===== src/rtl/mem_arb_pkg.sv =====
// Shared types for the instruction/data memory arbiter.
// Bus widths come from the common ADDR_WIDTH / INSTR_WIDTH / WORD_WIDTH defines;
// they fall back to 32 bits when no common defs were compiled ahead of this file.
// Optional response watchdog is enabled by defining RVM_ARB_TIMEOUT_EN.

`ifndef ADDR_WIDTH
`define ADDR_WIDTH 32
`endif
`ifndef INSTR_WIDTH
`define INSTR_WIDTH 32
`endif
`ifndef WORD_WIDTH
`define WORD_WIDTH 32
`endif

package mem_arb_pkg;

  localparam int ADDR_W  = `ADDR_WIDTH;
  localparam int INSTR_W = `INSTR_WIDTH;
  localparam int WORD_W  = `WORD_WIDTH;

  typedef enum logic [1:0] {
    IDLE,
    BUSY_I,
    BUSY_D,
    RESP
  } arb_state_t;

  typedef enum logic {
    GNT_I,
    GNT_D
  } arb_gnt_t;

endpackage


===== src/rtl/mem_arbiter_if.sv =====
// Bundle of requester, memory and stall signals around the arbiter.
// slave: the arbiter's view; master: the requesters' and memory's view.

interface mem_arbiter_if;
  import mem_arb_pkg::*;

  logic               i_req;
  logic [ADDR_W-1:0]  i_addr;
  logic               i_ack;
  logic [INSTR_W-1:0] i_rdata;

  logic               d_req;
  logic               d_we;
  logic               d_mode;
  logic [ADDR_W-1:0]  d_addr;
  logic [WORD_W-1:0]  d_wdata;
  logic               d_ack;
  logic [WORD_W-1:0]  d_rdata;

  logic               mem_req;
  logic               mem_we;
  logic               mem_mode;
  logic [ADDR_W-1:0]  mem_addr;
  logic [WORD_W-1:0]  mem_wdata;
  logic               mem_ready;
  logic [WORD_W-1:0]  mem_rdata;

  logic               i_stall;
  logic               d_stall;

  modport slave (
    input  i_req, i_addr, d_req, d_we, d_mode, d_addr, d_wdata,
    input  mem_ready, mem_rdata,
    output i_ack, i_rdata, d_ack, d_rdata,
    output mem_req, mem_we, mem_mode, mem_addr, mem_wdata,
    output i_stall, d_stall
  );

  modport master (
    output i_req, i_addr, d_req, d_we, d_mode, d_addr, d_wdata,
    output mem_ready, mem_rdata,
    input  i_ack, i_rdata, d_ack, d_rdata,
    input  mem_req, mem_we, mem_mode, mem_addr, mem_wdata,
    input  i_stall, d_stall
  );

endinterface


===== src/rtl/arb_wdog.sv =====
// Memory-response watchdog for the arbiter, only built when RVM_ARB_TIMEOUT_EN
// is defined. Counts enabled cycles and flags expiry on the last allowed one.

`ifdef RVM_ARB_TIMEOUT_EN
module arb_wdog #(
  parameter int TIMEOUT_CYCLES = 64
) (
  input  logic clk,
  input  logic rst_n,
  input  logic enable_i,
  input  logic clear_i,
  output logic expire_o
);

  localparam int CW = $clog2(TIMEOUT_CYCLES + 1);
  localparam logic [CW-1:0] LAST = CW'(TIMEOUT_CYCLES - 1);

  logic [CW-1:0] cnt_q, cnt_d;

  // Next count: clear wins, otherwise advance while enabled and not yet expired.
  always_comb begin
    cnt_d = cnt_q;
    if (clear_i) begin
      cnt_d = '0;
    end else if (enable_i && (cnt_q != LAST)) begin
      cnt_d = cnt_q + CW'(1);
    end
  end

  // Count register.
  always_ff @(posedge clk or negedge rst_n) begin
    if (!rst_n) begin
      cnt_q <= '0;
    end else begin
      cnt_q <= cnt_d;
    end
  end

  assign expire_o = enable_i && (cnt_q == LAST);

endmodule
`endif


===== src/rtl/mem_arbiter.sv =====
// Two-requester (instruction fetch / data) arbiter onto one single-port memory.
// Data wins ties unless instruction fetch has been starved STARVE_MAX times.
// Define RVM_ARB_TIMEOUT_EN to add a response watchdog that forces a zero
// response and sets the sticky err flag after TIMEOUT_CYCLES busy cycles.

module mem_arbiter
  import mem_arb_pkg::*;
#(
  parameter int STARVE_MAX     = 4,
  parameter int TIMEOUT_CYCLES = 64
) (
  input  logic          clk,
  input  logic          rst_n,
  mem_arbiter_if.slave  bus,
  output logic          err
);

  localparam int SW = $clog2(STARVE_MAX + 1);
  localparam logic [SW-1:0] STARVE_LIM = SW'(STARVE_MAX);

  if ((STARVE_MAX < 1) || (TIMEOUT_CYCLES < 1)) begin : g_bad_params
    $error("mem_arbiter: STARVE_MAX and TIMEOUT_CYCLES must be at least 1");
  end

  arb_state_t         state_q, state_d;
  arb_gnt_t           gnt_q, gnt_d;
  logic [SW-1:0]      starveCnt_q, starveCnt_d;
  logic               grant;
  logic               done;
  logic               timeout;
  logic               expire;
  logic               busy;

  logic               memReq_q, memWe_q, memMode_q;
  logic [ADDR_W-1:0]  memAddr_q;
  logic [WORD_W-1:0]  memWdata_q;
  logic               iAck_q, dAck_q;
  logic [INSTR_W-1:0] iRdata_q;
  logic [WORD_W-1:0]  dRdata_q;

  assign busy = (state_q == BUSY_I) || (state_q == BUSY_D);

`ifdef RVM_ARB_TIMEOUT_EN
  logic err_q;

  arb_wdog #(.TIMEOUT_CYCLES(TIMEOUT_CYCLES)) u_wdog (
    .clk      (clk),
    .rst_n    (rst_n),
    .enable_i (busy),
    .clear_i  (!busy),
    .expire_o (expire)
  );

  // Sticky error: set by any watchdog expiry, cleared only by reset.
  always_ff @(posedge clk or negedge rst_n) begin
    if (!rst_n) begin
      err_q <= 1'b0;
    end else if (timeout) begin
      err_q <= 1'b1;
    end
  end

  assign err = err_q;
`else
  assign expire = 1'b0;
  assign err    = 1'b0;
`endif

  // Arbitration decision, FSM next state and starvation bookkeeping.
  always_comb begin
    state_d     = state_q;
    gnt_d       = gnt_q;
    starveCnt_d = starveCnt_q;
    grant       = 1'b0;
    done        = 1'b0;
    timeout     = 1'b0;
    unique case (state_q)
      IDLE: begin
        if (bus.d_req && !((starveCnt_q == STARVE_LIM) && bus.i_req)) begin
          state_d = BUSY_D;
          gnt_d   = GNT_D;
          grant   = 1'b1;
          if (!bus.i_req) begin
            starveCnt_d = '0;
          end else if (starveCnt_q != STARVE_LIM) begin
            starveCnt_d = starveCnt_q + SW'(1);
          end
        end else if (bus.i_req) begin
          state_d     = BUSY_I;
          gnt_d       = GNT_I;
          grant       = 1'b1;
          starveCnt_d = '0;
        end
      end
      BUSY_I, BUSY_D: begin
        if (bus.mem_ready) begin
          state_d = RESP;
          done    = 1'b1;
        end else if (expire) begin
          state_d = RESP;
          timeout = 1'b1;
        end
      end
      RESP: state_d = IDLE;
      default: state_d = IDLE;
    endcase
  end

  // FSM, grant and starvation counter registers.
  always_ff @(posedge clk or negedge rst_n) begin
    if (!rst_n) begin
      state_q     <= IDLE;
      gnt_q       <= GNT_I;
      starveCnt_q <= '0;
    end else begin
      state_q     <= state_d;
      gnt_q       <= gnt_d;
      starveCnt_q <= starveCnt_d;
    end
  end

  // Registered memory request, winner's latched fields, ack pulses and read data.
  always_ff @(posedge clk or negedge rst_n) begin
    if (!rst_n) begin
      memReq_q   <= 1'b0;
      memWe_q    <= 1'b0;
      memMode_q  <= 1'b0;
      memAddr_q  <= '0;
      memWdata_q <= '0;
      iAck_q     <= 1'b0;
      dAck_q     <= 1'b0;
      iRdata_q   <= '0;
      dRdata_q   <= '0;
    end else begin
      memReq_q <= (state_d == BUSY_I) || (state_d == BUSY_D);
      if (grant) begin
        if (gnt_d == GNT_D) begin
          memWe_q    <= bus.d_we;
          memMode_q  <= bus.d_mode;
          memAddr_q  <= bus.d_addr;
          memWdata_q <= bus.d_wdata;
        end else begin
          memWe_q    <= 1'b0;
          memMode_q  <= 1'b0;
          memAddr_q  <= bus.i_addr;
          memWdata_q <= '0;
        end
      end
      iAck_q <= (done || timeout) && (gnt_q == GNT_I);
      dAck_q <= (done || timeout) && (gnt_q == GNT_D);
      if (gnt_q == GNT_I) begin
        if (done) begin
          iRdata_q <= INSTR_W'(bus.mem_rdata);
        end else if (timeout) begin
          iRdata_q <= '0;
        end
      end else if (!memWe_q) begin
        if (done) begin
          dRdata_q <= bus.mem_rdata;
        end else if (timeout) begin
          dRdata_q <= '0;
        end
      end
    end
  end

  assign bus.mem_req   = memReq_q;
  assign bus.mem_we    = memWe_q;
  assign bus.mem_mode  = memMode_q;
  assign bus.mem_addr  = memAddr_q;
  assign bus.mem_wdata = memWdata_q;
  assign bus.i_ack     = iAck_q;
  assign bus.d_ack     = dAck_q;
  assign bus.i_rdata   = iRdata_q;
  assign bus.d_rdata   = dRdata_q;
  assign bus.i_stall   = bus.i_req && !iAck_q;
  assign bus.d_stall   = bus.d_req && !dAck_q;

endmodule


===== src/flat_wrapper.sv =====
// flat-port wrapper written by rule: the top's interface ports become plain ports
module mem_arbiter_flat import mem_arb_pkg::*;
#(
  parameter int STARVE_MAX     = 4,
  parameter int TIMEOUT_CYCLES = 64
)
  (clk, rst_n, err, bus_i_req, bus_i_addr, bus_d_req, bus_d_we, bus_d_mode, bus_d_addr, bus_d_wdata, bus_mem_ready, bus_mem_rdata, bus_i_ack, bus_i_rdata, bus_d_ack, bus_d_rdata, bus_mem_req, bus_mem_we, bus_mem_mode, bus_mem_addr, bus_mem_wdata, bus_i_stall, bus_d_stall);
  mem_arbiter_if bus_i ();
  input  logic clk;
  input  logic rst_n;
  output logic err;
  input wire logic [$bits(bus_i.i_req)-1:0] bus_i_req;
  input wire logic [$bits(bus_i.i_addr)-1:0] bus_i_addr;
  input wire logic [$bits(bus_i.d_req)-1:0] bus_d_req;
  input wire logic [$bits(bus_i.d_we)-1:0] bus_d_we;
  input wire logic [$bits(bus_i.d_mode)-1:0] bus_d_mode;
  input wire logic [$bits(bus_i.d_addr)-1:0] bus_d_addr;
  input wire logic [$bits(bus_i.d_wdata)-1:0] bus_d_wdata;
  input wire logic [$bits(bus_i.mem_ready)-1:0] bus_mem_ready;
  input wire logic [$bits(bus_i.mem_rdata)-1:0] bus_mem_rdata;
  output wire logic [$bits(bus_i.i_ack)-1:0] bus_i_ack;
  output wire logic [$bits(bus_i.i_rdata)-1:0] bus_i_rdata;
  output wire logic [$bits(bus_i.d_ack)-1:0] bus_d_ack;
  output wire logic [$bits(bus_i.d_rdata)-1:0] bus_d_rdata;
  output wire logic [$bits(bus_i.mem_req)-1:0] bus_mem_req;
  output wire logic [$bits(bus_i.mem_we)-1:0] bus_mem_we;
  output wire logic [$bits(bus_i.mem_mode)-1:0] bus_mem_mode;
  output wire logic [$bits(bus_i.mem_addr)-1:0] bus_mem_addr;
  output wire logic [$bits(bus_i.mem_wdata)-1:0] bus_mem_wdata;
  output wire logic [$bits(bus_i.i_stall)-1:0] bus_i_stall;
  output wire logic [$bits(bus_i.d_stall)-1:0] bus_d_stall;
  assign bus_i.i_req = bus_i_req;
  assign bus_i.i_addr = bus_i_addr;
  assign bus_i.d_req = bus_d_req;
  assign bus_i.d_we = bus_d_we;
  assign bus_i.d_mode = bus_d_mode;
  assign bus_i.d_addr = bus_d_addr;
  assign bus_i.d_wdata = bus_d_wdata;
  assign bus_i.mem_ready = bus_mem_ready;
  assign bus_i.mem_rdata = bus_mem_rdata;
  assign bus_i_ack = bus_i.i_ack;
  assign bus_i_rdata = bus_i.i_rdata;
  assign bus_d_ack = bus_i.d_ack;
  assign bus_d_rdata = bus_i.d_rdata;
  assign bus_mem_req = bus_i.mem_req;
  assign bus_mem_we = bus_i.mem_we;
  assign bus_mem_mode = bus_i.mem_mode;
  assign bus_mem_addr = bus_i.mem_addr;
  assign bus_mem_wdata = bus_i.mem_wdata;
  assign bus_i_stall = bus_i.i_stall;
  assign bus_d_stall = bus_i.d_stall;
  mem_arbiter #(.STARVE_MAX(STARVE_MAX), .TIMEOUT_CYCLES(TIMEOUT_CYCLES)) u_core (.clk(clk), .rst_n(rst_n), .bus(bus_i), .err(err));
endmodule

===== config.mk =====
export PLATFORM = asap7
export DESIGN_NAME = mem_arbiter_flat
export DESIGN_NICKNAME = d
export VERILOG_FILES = /design/src/rtl/mem_arb_pkg.sv /design/src/rtl/mem_arbiter_if.sv /design/src/rtl/arb_wdog.sv /design/src/rtl/mem_arbiter.sv /design/src/flat_wrapper.sv
export SDC_FILE = /design/constraint.sdc
export NUM_CORES = 1
export LEC_CHECK = 0
export BUFFER_PORTS_ARGS = -buffer_cell BUFx2_ASAP7_75t_R
export CORE_AREA = 1 1 15.2 15.4
export CORNER = TC
export DETAILED_ROUTE_END_ITERATION = 10
export DIE_AREA = 0 0 16.2 16.4
export PLACE_DENSITY = 0.76
export SETUP_SLACK_MARGIN = 2.0
export SLEW_MARGIN = 20
export SYNTH_ARGS = -nofsm -noshare
export SYNTH_HDL_FRONTEND = slang
export SYNTH_SLANG_ARGS = --single-unit

===== constraint.sdc =====
# times in ps, capacitances in fF
create_clock -name clk -period 285 [get_ports clk]
set_input_delay 71.25 -clock clk [delete_from_list [all_inputs] [get_ports clk]]
set_output_delay 71.25 -clock clk [all_outputs]
set_load 0.5 [all_outputs]

===== asap7_excerpts/config.mk =====
# Some lines of asap7/config.mk
# The design's config.mk overrides what is set with ?=.
export DONT_USE_CELLS          = *x1p*_ASAP7* *xp*_ASAP7*
export DONT_USE_CELLS          += SDF* ICG*
export IO_PLACER_H             ?= M4
export IO_PLACER_V             ?= M5
export PLACE_DENSITY ?= 0.60
export MIN_ROUTING_LAYER       ?= M2
export MIN_CLK_ROUTING_LAYER   ?= M4
export MAX_ROUTING_LAYER       ?= M7

===== asap7_excerpts/tech.lef =====
# Some lines of asap7/lef/asap7_tech_1x_201209.lef
LAYER M1
  TYPE ROUTING ;
  DIRECTION VERTICAL ;
  PITCH 0.036 ;
  WIDTH 0.018 ;
END M1
LAYER M2
  TYPE ROUTING ;
  DIRECTION HORIZONTAL ;
  WIDTH 0.018 ;
  PITCH 0.045 0.036 ;
END M2
LAYER M3
  TYPE ROUTING ;
  DIRECTION VERTICAL ;
  PITCH 0.036 ;
  WIDTH 0.018 ;
END M3
LAYER M4
  TYPE ROUTING ;
  DIRECTION HORIZONTAL ;
  PITCH 0.048 ;
  WIDTH 0.024 ;
END M4
LAYER M5
  TYPE ROUTING ;
  DIRECTION VERTICAL ;
  PITCH 0.048 ;
  WIDTH 0.024 ;
END M5
LAYER M6
  TYPE ROUTING ;
  DIRECTION HORIZONTAL ;
  PITCH 0.064 ;
  WIDTH 0.032 ;
END M6
LAYER M7
  TYPE ROUTING ;
  DIRECTION VERTICAL ;
  PITCH 0.064 ;
  WIDTH 0.032 ;
  TYPE ROUTING ;
  DIRECTION VERTICAL ;
END M7
# Some lines of asap7/lef/asap7sc7p5t_28_R_1x_220121a.lef
SITE asap7sc7p5t
  CLASS CORE ;
  SIZE 0.054 BY 0.270 ;
END asap7sc7p5t

===== asap7_excerpts/setRC.tcl =====
# Some lines of asap7/setRC.tcl
# kohm/um and fF/um, for estimates until the routed wires are extracted.
set_layer_rc -layer M2 -resistance 4.62311E-02 -capacitance 1.84542E-01
set_layer_rc -layer M3 -resistance 3.63251E-02 -capacitance 1.53955E-01
set_layer_rc -layer M4 -resistance 2.03083E-02 -capacitance 1.89434E-01
set_layer_rc -layer M5 -resistance 1.93005E-02 -capacitance 1.71593E-01
set_layer_rc -layer M6 -resistance 1.18619E-02 -capacitance 1.76146E-01
set_layer_rc -layer M7 -resistance 1.25311E-02 -capacitance 1.47030E-01
set_wire_rc -signal -resistance 3.23151E-02 -capacitance 1.73323E-01
set_wire_rc -clock -resistance 5.13971E-02 -capacitance 1.44549E-01

===== asap7_excerpts/cells.lib =====
/* Excerpt of the cell library that the flow read, with its values unchanged. Cells: for some kinds
   of gate, the type with the most instances after synthesis of run 1. It also covers part of the
   worst setup path after synthesis of run 1. Some of that path's arcs have their delay table, with
   only the index points near the path's slews and loads. Of an arc's conditions, only those that
   set its delay on the path are kept. All files have the units and conditions of the first. Other
   cells, attributes and tables are omitted. */
/* asap7/lib/NLDM/asap7sc7p5t_AO_RVT_TT_nldm_211120.lib.gz */
library (asap7sc7p5t_AO_RVT_TT_nldm_211120) {
  delay_model : table_lookup;
  capacitive_load_unit (1,ff);
  leakage_power_unit : "1pW";
  time_unit : "1ps";
  voltage_unit : "1V";
  nom_temperature : 25;
  nom_voltage : 0.7;
  operating_conditions (PVT_0P7V_25C) {
    process : 1;
    temperature : 25;
    voltage : 0.7;
  }
  cell (AO32x1_ASAP7_75t_R) {
    area : 0.11664;
    leakage_power () {
      value : 118.948;
    }
    pin (Y) {
      direction : output;
      function : "(A1 * A2 * A3) + (B1 * B2)";
      max_capacitance : 46.08;
    }
    pin (A1) {
      direction : input;
      capacitance : 0.502399;
    }
    pin (A2) {
      direction : input;
      capacitance : 0.416872;
    }
    pin (A3) {
      direction : input;
      capacitance : 0.465327;
    }
    pin (B1) {
      direction : input;
      capacitance : 0.443051;
    }
    pin (B2) {
      direction : input;
      capacitance : 0.401133;
    }
  }
}
/* asap7/lib/NLDM/asap7sc7p5t_INVBUF_RVT_TT_nldm_220122.lib.gz */
library (asap7sc7p5t_INVBUF_RVT_TT_nldm_211120) {
  lu_table_template (delay_template_7x7_x1) {
    variable_1 : input_net_transition;
    variable_2 : total_output_net_capacitance;
  }
  cell (BUFx6f_ASAP7_75t_R) {
    area : 0.1458;
    pin (Y) {
      direction : output;
      function : "A";
      max_capacitance : 184.32;
      timing () {
        related_pin : "A";
        timing_sense : positive_unate;
        timing_type : combinational;
        cell_rise (delay_template_7x7_x1) {
          index_1 ("5, 10, 20, 40");
          index_2 ("5.76, 11.52");
          values ( \
            "17.1104, 21.3629", \
            "18.8364, 23.095", \
            "22.1322, 26.3731", \
            "27.1907, 31.4782" \
          );
        }
        cell_fall (delay_template_7x7_x1) {
          index_1 ("10, 20");
          index_2 ("2.88, 5.76, 11.52");
          values ( \
            "17.6858, 19.9362, 23.7036", \
            "21.2604, 23.4789, 27.2467" \
          );
        }
      }
    }
    pin (A) {
      direction : input;
      capacitance : 1.20287;
    }
  }
  cell (INVx1_ASAP7_75t_R) {
    area : 0.04374;
    leakage_power () {
      value : 51.1588;
    }
    pin (Y) {
      direction : output;
      function : "!A";
      max_capacitance : 46.08;
    }
    pin (A) {
      direction : input;
      capacitance : 0.619928;
    }
  }
}
/* asap7/lib/NLDM/asap7sc7p5t_OA_RVT_TT_nldm_211120.lib.gz */
library (asap7sc7p5t_OA_RVT_TT_nldm_211120) {
  lu_table_template (delay_template_7x7_x1) {
    variable_1 : input_net_transition;
    variable_2 : total_output_net_capacitance;
  }
  cell (OA222x2_ASAP7_75t_R) {
    area : 0.17496;
    pin (Y) {
      direction : output;
      function : "(A1 * B1 * C1) + (A1 * B1 * C2) + (A1 * B2 * C1) + (A1 * B2 * C2) + (A2 * B1 * C1) + (A2 * B1 * C2) + (A2 * B2 * C1) + (A2 * B2 * C2)";
      max_capacitance : 92.16;
      timing () {
        related_pin : "C2";
        timing_sense : positive_unate;
        timing_type : combinational;
        when : "(!A1 * A2 * !B1 * B2 * !C1)";
        cell_rise (delay_template_7x7_x1) {
          index_1 ("10, 20");
          index_2 ("1.44, 2.88, 5.76");
          values ( \
            "35.9618, 40.4132, 47.6943", \
            "37.8963, 42.3555, 49.6341" \
          );
        }
      }
    }
    pin (A1) {
      direction : input;
      capacitance : 0.589071;
    }
    pin (A2) {
      direction : input;
      capacitance : 0.54543;
    }
    pin (B1) {
      direction : input;
      capacitance : 0.544597;
    }
    pin (B2) {
      direction : input;
      capacitance : 0.498912;
    }
    pin (C1) {
      direction : input;
      capacitance : 0.548482;
    }
    pin (C2) {
      direction : input;
      capacitance : 0.515187;
    }
  }
  cell (OA31x2_ASAP7_75t_R) {
    area : 0.2187;
    pin (Y) {
      direction : output;
      function : "(A1 * B1) + (A2 * B1) + (A3 * B1)";
      max_capacitance : 92.16;
      timing () {
        related_pin : "A3";
        timing_sense : positive_unate;
        timing_type : combinational;
        cell_fall (delay_template_7x7_x1) {
          index_1 ("10, 20");
          index_2 ("1.44, 2.88");
          values ( \
            "24.9254, 28.4735", \
            "27.7707, 31.3022" \
          );
        }
      }
    }
    pin (A1) {
      direction : input;
      capacitance : 0.881756;
    }
    pin (A2) {
      direction : input;
      capacitance : 0.886317;
    }
    pin (A3) {
      direction : input;
      capacitance : 1.06364;
    }
    pin (B1) {
      direction : input;
      capacitance : 0.5018;
    }
  }
}
/* asap7/lib/NLDM/asap7sc7p5t_SEQ_RVT_TT_nldm_220123.lib */
library (asap7sc7p5t_SEQ_RVT_TT_nldm_220123) {
  cell (DFFASRHQNx1_ASAP7_75t_R) {
    area : 0.37908;
    leakage_power () {
      value : 288.555;
    }
    pin (QN) {
      direction : output;
      function : "IQN";
      max_capacitance : 46.08;
    }
    pin (CLK) {
      direction : input;
      capacitance : 0.462899;
    }
    pin (D) {
      direction : input;
      capacitance : 0.561679;
    }
    pin (RESETN) {
      direction : input;
      capacitance : 0.73979;
    }
    pin (SETN) {
      direction : input;
      capacitance : 1.07945;
    }
    ff (IQN,IQNN) {
      clear : "!SETN";
      clocked_on : "CLK";
      next_state : "!D";
      preset : "!RESETN";
    }
  }
}
/* asap7/lib/NLDM/asap7sc7p5t_SIMPLE_RVT_TT_nldm_211120.lib.gz */
library (asap7sc7p5t_SIMPLE_RVT_TT_nldm_211120) {
  lu_table_template (delay_template_7x7_x1) {
    variable_1 : input_net_transition;
    variable_2 : total_output_net_capacitance;
  }
  cell (NAND2x1_ASAP7_75t_R) {
    area : 0.08748;
    leakage_power () {
      value : 91.2355;
    }
    pin (Y) {
      direction : output;
      function : "(!A) + (!B)";
      max_capacitance : 46.08;
    }
    pin (A) {
      direction : input;
      capacitance : 0.990183;
    }
    pin (B) {
      direction : input;
      capacitance : 0.990331;
    }
  }
  cell (NAND2x2_ASAP7_75t_R) {
    area : 0.1458;
    pin (Y) {
      direction : output;
      function : "(!A) + (!B)";
      max_capacitance : 92.16;
      timing () {
        related_pin : "B";
        timing_sense : negative_unate;
        timing_type : combinational;
        cell_rise (delay_template_7x7_x1) {
          index_1 ("10, 20");
          index_2 ("2.88, 5.76");
          values ( \
            "13.3457, 19.2224", \
            "16.9193, 22.8014" \
          );
        }
      }
    }
    pin (A) {
      direction : input;
      capacitance : 1.92205;
    }
    pin (B) {
      direction : input;
      capacitance : 2.03952;
    }
  }
}

---- Cells and area after synthesis of run 1, for the excerpt's cell types ----
instances and area
  cell              number  area of all instances (um^2)
  DFFASRHQNx1       139     52.692
  INVx1             139     6.080
  AO32x1            36      4.199
  NAND2x1           36      3.149
  OA222x2           32      5.599
  BUFx6f            9       1.312
  NAND2x2           2       0.292
  OA31x2            1       0.219
  other types (20)  151     14.711
  total             545     88.253

---- Slew, load and delay along the worst setup path after synthesis of run 1 ----
Ideal clock, no wire load.
launch
  kind .................................... input-to-reg
  arrival at the input port ............... 71.2 ps
arcs
  cell     timing arc  edge in and out  input transition (ps)  fanout  output load (fF)  cell delay (ps)
  BUFx6f   A->Y        rise->rise       0.0                    9       6.95              16.3
  NAND2x2  B->Y        rise->fall       14.5                   2       2.13              10.4
  OA31x2   A3->Y       fall->fall       16.4                   2       1.76              27.5
  BUFx6f   A->Y        fall->fall       14.4                   10      6.50              22.0
  NAND2x2  B->Y        fall->rise       12.1                   7       5.67              19.8
  BUFx6f   A->Y        rise->rise       32.7                   10      6.37              25.8
  OA222x2  C2->Y       rise->rise       14.3                   1       0.56              34.1
end of the path
  arrival ................................. 227.1 ps
  data required time ...................... 264.1 ps
  path slack .............................. 37.0 ps

==> results of run 1 <==
## layout make-up
class                      instances  area (µm²)
fill                            1089        82.6
sequential                       139        52.7
multi-input combinational        227        24.9
timing repair buffer             289        21.9
tie                              140        6.12
inverter                         139        6.08
clock buffer                      26        4.72
tap                              106        3.09
clock inverter                     4       0.335
## metal layers
layer / up-vias / track usage / share of wire
M5: 0 / 0.0394 / 0.067
M4: 151 / 0.0620 / 0.16
M3: 530 / 0.170 / 0.44
M1: 2460 / - / -
M2: 3490 / 0.199 / 0.33
M7: - / 0 / 0
M6: 0 / 0 / 0
## worst max-delay path, stage by stage (launching register included)
cell and delay, ps:
DFFASRHQNx1 76, AND2x2 42, OAI21x1 72, AO32x1 62
## cell usage in the layout (no fill, tap or decap), types with 3 or more instances in the layout
cell type,Yosys,final
BUFx2,15,273
INVx1,139,139
DFFASRHQNx1,139,139
TIEHIx1,1,139
AO21x1,36,36
NAND2x1,36,36
AO32x1,36,36
OA21x2,35,35
NOR2x1,33,33
OA222x2,32,32
BUFx10,0,19
BUFx6f,9,10
BUFx3,8,8
AND2x2,3,3
OR3x1,3,3
BUFx8,0,3
INVx4,0,3
## path summary, 6_finish.rpt
path	start	endpoint	cells past startpoint	slack [ps]
setup / recovery	u_core.state_q[0]	u_core.bus.mem_wdata[19]	3	13
hold / removal	bus_d_wdata[28]	u_core.bus.mem_wdata[28]	2	10
setup reg to reg	u_core.state_q[0]	u_core.bus.mem_wdata[19]	3	13
hold reg to reg	u_core.bus.mem_wdata[2]	u_core.bus.mem_wdata[2]	2	67
max in group asynchronous	rst_n	u_core.bus.i_rdata[17]	4	173
min in group asynchronous	rst_n	u_core.bus.mem_wdata[29]	3	20
## power by group
| group | internal (W) | switching (W) |
|---|---|---|
| Sequential | 0.00101 | 0.000157 |
| Combinational | 0.000704 | 0.000556 |
| Clock | 0.000339 | 0.000217 |
| Total | 0.00205 | 0.000930 |
## metrics by stage
| step | hold slack, ps | util |
|---|---|---|
| 2_1_floorplan | 50.1 | - |
| 3_3_place_gp | 67.6 | 0.566 |
| 3_5_place_dp | 67.9 | 0.566 |
| 4_1_cts | 3.15 | 0.592 |
| 5_1_grt | 4.21 | 0.592 |
| 6_report | 10.4 | 0.592 |
## registers in the layout, summed over array words and instances (netlist names)
signal / cells
u_core.starveCnt_q: 3
u_core.bus.d_rdata: 32
u_core.bus.i_ack: 1
u_core.state_q: 2
u_core.bus.mem_addr: 32
u_core.bus.d_ack: 1
u_core.bus.i_rdata: 32
u_core.bus.mem_wdata: 32
u_core.gnt_q: 1
u_core.bus.mem_req: 1
u_core.bus.mem_mode: 1
u_core.bus.mem_we: 1
## what timing repair did
item / CTS / global route
hold buffers: 1 / 1
hold endpoints to repair: 9 / 5
gates resized for setup: 0 / 0
setup endpoints to repair: 0 / 0
## cells by family (layout without fill, tap and decap cells)
logic type | after synthesis | count (layout)
xor+xnor | 3 | 3
other cells | 2 | 140
compound gates | 143 | 143
simple gates | 81 | 81
buf+inv | 177 | 458
flops | 139 | 139
==> results.json, run 1 <==
{
  "status": "complete, no violations",
  "cts.clk_slew.worst_paths_ps": 16,
  "yosysSeqAreaShare": 0.597,
  "hold_viol_final": 0,
  "total_power_w": 0.00298,
  "cts_num_sinks": 139,
  "drt-initial-drc-count": 203,
  "vias": 6631,
  "io_buffer_count": 269,
  "ant_nets": 0,
  "ir_drop_mv": 6.11,
  "cts.path.max_buffers": 2,
  "synth_adder_area_share": 0,
  "crit_required_ps": 358,
  "cap_violations": 0,
  "rows": 53,
  "gp_congestion": 0.555,
  "grt_max_degree": 51,
  "worst_slew_pin_slew_ps": 208,
  "finalCritPeriodShare": 0.953,
  "worst_setup_path_start_kind": "flop",
  "dieWidth_um": 16.2,
  "antenna_cells": 0,
  "routed_wl_mm": 2.03,
  "skew_ps": 4.61,
  "synth_comb_area_leader": "compound AO/OA/AOI/OAI gates",
  "synth_compound_area_frac": 0.194,
  "yosys_most_used_dff": "DFFASRHQNx1",
  "cts-htree-levels": 4,
  "tns_ps": 0,
  "synth_cells": 545,
  "hold_class": "input port to flop",
  "power.leakage_nw": 77.2,
  "area_delta_synth_final_pct": 35.8,
  "syn_area_um2": 88.3,
  "core-area_um2": 202,
  "synthSimpleGateAreaFrac": 0.0819,
  "start_util": 0.436,
  "yosysWarnings": 1,
  "yosysTopAreaCell": "DFFASRHQNx1",
  "place_area_um2": 115,
  "yosysTopAreaCellShare": 0.597,
  "pre_cts_ws_ps": -14.5,
  "arrival_ps": 345,
  "wl_per_cell_um": 1.90,
  "synthXorXnorAreaFrac": 0.00578,
  "yosysUniqueCellTypes": 28,
  "power_per_cell_area_nw_per_um2": 24900,
  "first_pass_iters": 3,
  "critical_path_class": "flop to flop",
  "die_h_um": 16.4,
  "final_area_um2": 120,
  "clk_root_buffer_cell": "BUFx4",
  "synthArstFlopShare": 1.00,
  "cts_setup_buffers": 0,
  "die_area_um2": 266,
  "ys_top_cells_by_count": "DFFASRHQNx1 (139), INVx1 (139), AO21x1 (36), AO32x1 (36), NAND2x1 (36)",
  "drive_above_1_share": 0.409,
  "io_pins": 271,
  "endpoint_kind": "flop",
  "nets": 1088,
  "grt_usage": 0.0943,
  "synth_top_cells_by_area": "DFFASRHQNx1 (60%), INVx1 (6.9%), OA222x2 (6.3%)",
  "via_per_inst": 6.20,
  "cts_made_buffers": 17,
  "worstSkewPairLatency_ps": 82,
  "dp_hpwl_mm": 1.53,
  "postLayoutSetupSlackWorst_ps": 13.4,
  "period_needed_ps": 272,
  "route.layer.m2.wl_um": 671,
  "cp_max_fo": 36,
  "instances_no_fill": 1070,
  "grt_overflow_total": 0,
  "max_slew_margin": 0.351,
  "synth_seq_cells": 139,
  "final-max-slew-violation-count": 0,
  "placed_cells": 1038,
  "cts_tree": "done",
  "synth.avg_cell_area_um2": 0.162,
  "grt_pass1_wl_mm": 3.22,
  "grt_pass1_vias": 6408,
  "drc_errors": 0,
  "max_freq_mhz": 3680,
  "setup_violations": 0,
  "wl_m3_um": 897,
  "dr_wl_m4_um": 324,
  "rsz0062_at_grt": "no"
}
Power figures use the tool's default switching activity.
==> run 2, diff against run 1 <==
--- a/config.mk
+++ b/config.mk
@@ -5,11 +5,12 @@
 export SDC_FILE = /design/constraint.sdc
 export NUM_CORES = 1
 export LEC_CHECK = 0
+export ABC_AREA = 1
 export BUFFER_PORTS_ARGS = -buffer_cell BUFx2_ASAP7_75t_R
-export CORE_AREA = 1 1 15.2 15.4
+export CORE_AREA = 1 1 16.2 16.4
 export CORNER = TC
 export DETAILED_ROUTE_END_ITERATION = 10
-export DIE_AREA = 0 0 16.2 16.4
+export DIE_AREA = 0 0 17.2 17.4
 export PLACE_DENSITY = 0.76
 export SETUP_SLACK_MARGIN = 2.0
 export SLEW_MARGIN = 20
==> run 2 against run 1 <==
Against the previous run: first-iteration DRC count is 20% lower; combinational power is 17% higher; die area is 13% higher; design area is 14% higher; clock power hardly changed; register-to-register slack worse by 2 ps; sequential share of layout area is 5.3 points lower; synthesized area is 16% higher; critical endpoint is now bus_i_stall.
==> results.json, run 2 <==
{
  "crit_required_ps": 214,
  "worst-path-buf-inv": 1,
  "final-max-slew-violation-count": 0,
  "synth_comb_area_leader": "simple AND/OR/NAND/NOR gates",
  "synth_seq_cells": 139,
  "via_per_inst": 5.92,
  "synth_compound_area_frac": 0.122,
  "setup_violations": 0,
  "pwr-share-clk": 0.181,
  "synth.most_common_cell": "INVx1",
  "switching_share": 0.383,
  "period_needed_ps": 274,
  "yosysWarnings": 1,
  "cap_violations": 0,
  "grt_pass1_vias": 7240,
  "wl_m3_um": 991,
  "yosysSeqAreaShare": 0.514,
  "cts_num_sinks": 139,
  "die_area_um2": 299,
  "cts-htree-levels": 4,
  "skew_ps": 5.51,
  "hold_class": "input port to flop",
  "synth_cells": 746,
  "worst_setup_path_start_kind": "flop",
  "vias": 7572,
  "antenna_cells": 0,
  "synth.avg_cell_area_um2": 0.137,
  "hold_viol_final": 0,
  "worstPathCellList": "AND2x2 > BUFx2",
  "cts_tree": "done",
  "cts-resized-gates": 0,
  "area_delta_synth_final_pct": 32.9,
  "routed_wl_mm": 2.27,
  "status": "complete, no violations",
  "power_per_cell_area_nw_per_um2": 22700,
  "power.leakage_nw": 86.7,
  "worstSkewPairLatency_ps": 84,
  "ys_top_cells_by_count": "INVx1 (203), DFFASRHQNx1 (139), NOR2x1 (133)",
  "crit_family": "flip-flops",
  "nets": 1290,
  "wl_per_cell_um": 1.77,
  "synth_top_cells_by_area": "DFFASRHQNx1 (51%), NOR2x1 (11%), INVx1 (8.7%)",
  "worst_hold_slack_ps": 5.99,
  "pre_cts_ws_ps": 13.3,
  "yosys_most_used_dff": "DFFASRHQNx1",
  "cp_max_fo": 2,
  "synthXorXnorAreaFrac": 0.00469,
  "grt_max_degree": 45,
  "ant_nets": 0,
  "power.switching_w": 0.00118,
  "synthArstFlopShare": 1.00,
  "max_freq_mhz": 3650,
  "clk_root_buffer_cell": "BUFx4",
  "mostFrequentLayoutCell": "BUFx2",
  "max_slew_margin": 0.709,
  "yosysTopAreaCellShare": 0.514,
  "io_buffer_count": 269,
  "drt-initial-drc-count": 163,
  "finalCritPeriodShare": 0.962,
  "dieWidth_um": 17.2,
  "rsz0062_at_grt": "no",
  "final_core_util": 0.594,
  "worst_slew_pin_slew_ps": 93.2,
  "grt_overflow_total": 0,
  "seqPwrFrac": 0.342,
  "synth_adder_area_share": 0,
  "route.layer.m2.wl_um": 853,
  "cts_made_buffers": 17,
  "critPathSlowestCell": "DFFASRHQNx1",
  "internal-power_w": 0.00190,
  "grt_usage": 0.0927,
  "die_h_um": 17.4,
  "final_cell_mix": "BUFx2 (269), INVx1 (203), DFFASRHQNx1 (139), TIEHIx1 (139), NOR2x1 (133)",
  "dp_hpwl_mm": 1.74,
  "critical_path_class": "flop to output port",
  "core-area_um2": 229,
  "syn_area_um2": 103,
  "start_util": 0.447,
  "max_stage_delay_ps": 72,
  "tns_ps": 0,
  "ir_drop_mv": 7.10,
  "p_comb_frac": 0.477,
  "gp_congestion": 0.559,
  "synthSimpleGateAreaFrac": 0.237,
  "cts.path.max_buffers": 2,
  "grt_pass1_wl_mm": 3.59,
  "first_pass_iters": 4,
  "rows": 56,
  "drive_above_1_share": 0.296,
  "dr_wl_m4_um": 317,
  "cts.clk_slew.worst_paths_ps": 18,
  "postLayoutSetupSlackWorst_ps": 10.9,
  "endpoint_kind": "output port",
  "drc_errors": 0,
  "yosysUniqueCellTypes": 25,
  "io_pins": 271,
  "arrival_ps": 203,
  "yosysTopAreaCell": "DFFASRHQNx1"
}
## run 2: changes by cell type in the layout (fill, tap and decap cells not counted), moves of 10 or more
cell     before  now
INVx1       139  203
OA21x2       35    1
AO32x1       36    0
NOR2x1       33  133
NOR3x1        0   32
AND4x1        1   32
AO22x1        0   24
AO22x2        0   10
OAI21x1       1   39
OA222x2      32    0
## run 2: repair_timing
item / CTS / global route
hold endpoints to repair: 16 / 0
endpoints found under the setup margin: 0 / 0
setup buffers: 0 / 0
hold buffers: 1 / 0
## run 2: final cells by class
type	instances	area, µm²
multi-input cells	359	37.3
clock inverters	13	1.76
well taps	112	3.27
clock buffers	19	3.72
flip-flops and latches	139	52.7
tie cells	140	6.12
fillers	1219	93.2
inverters	204	8.94
repair buffers	294	22.5
## run 2: worst register-to-register path: cells and delay by family (launching register included)
kind,cells,stage delay (ps)
AOI/OAI and AO/OA,2,32
and+or+nand+nor,3,65
DFF,1,71
buffers and inverters,3,84
## run 2: cell families after synthesis
family / after synthesis
buffers and inverters: 246
AND/OR/NAND/NOR: 245
flip-flops: 139
AO/OA/AOI/OAI: 111
XOR/XNOR: 3
other: 2
## run 2: through the flow
step / std cells / instance area [µm²] / total power [W]
2_1_floorplan: 884 / 109 / 0.00211
3_3_place_gp: 1247 / 131 / 0.00254
3_5_place_dp: 1247 / 131 / 0.00255
4_1_cts: 1280 / 136 / 0.00311
5_1_grt: 1280 / 136 / 0.00321
6_report: 1280 / 136 / 0.00309
## run 2: final timing paths
check	startpoint	slack, ps	cells after the start	to
worst max-delay path	u_core.bus.i_ack	11	2	bus_i_stall
worst min-delay path	bus_d_wdata[22]	6	2	u_core.bus.mem_wdata[22]
worst max register to register	u_core.starveCnt_q[2]	12	8	u_core.bus.mem_addr[12]
worst min register to register	u_core.bus.mem_wdata[16]	67	2	u_core.bus.mem_wdata[16]
max in group asynchronous	rst_n	180	3	u_core.bus.mem_addr[1]
min in group asynchronous	rst_n	9	2	u_core.bus.mem_wdata[27]
## run 2: power by group through the flow
stage | Combinational [W] | Sequential (W) | Clock, W
floorplan | 0.00105 | 0.00106 | 0
global placement | 0.00147 | 0.00107 | 0
detailed placement | 0.00148 | 0.00107 | 0
CTS | 0.00149 | 0.00106 | 0.000564
global route | 0.00156 | 0.00107 | 0.000583
finish | 0.00147 | 0.00106 | 0.000558
## run 2: per-layer routing
| metal | track usage | share of wire |
|---|---|---|
| M6 | 0 | 0 |
| M7 | 0 | 0 |
| M2 | 0.210 | 0.38 |
| M5 | 0.0308 | 0.047 |
| M3 | 0.165 | 0.44 |
| M4 | 0.0560 | 0.14 |
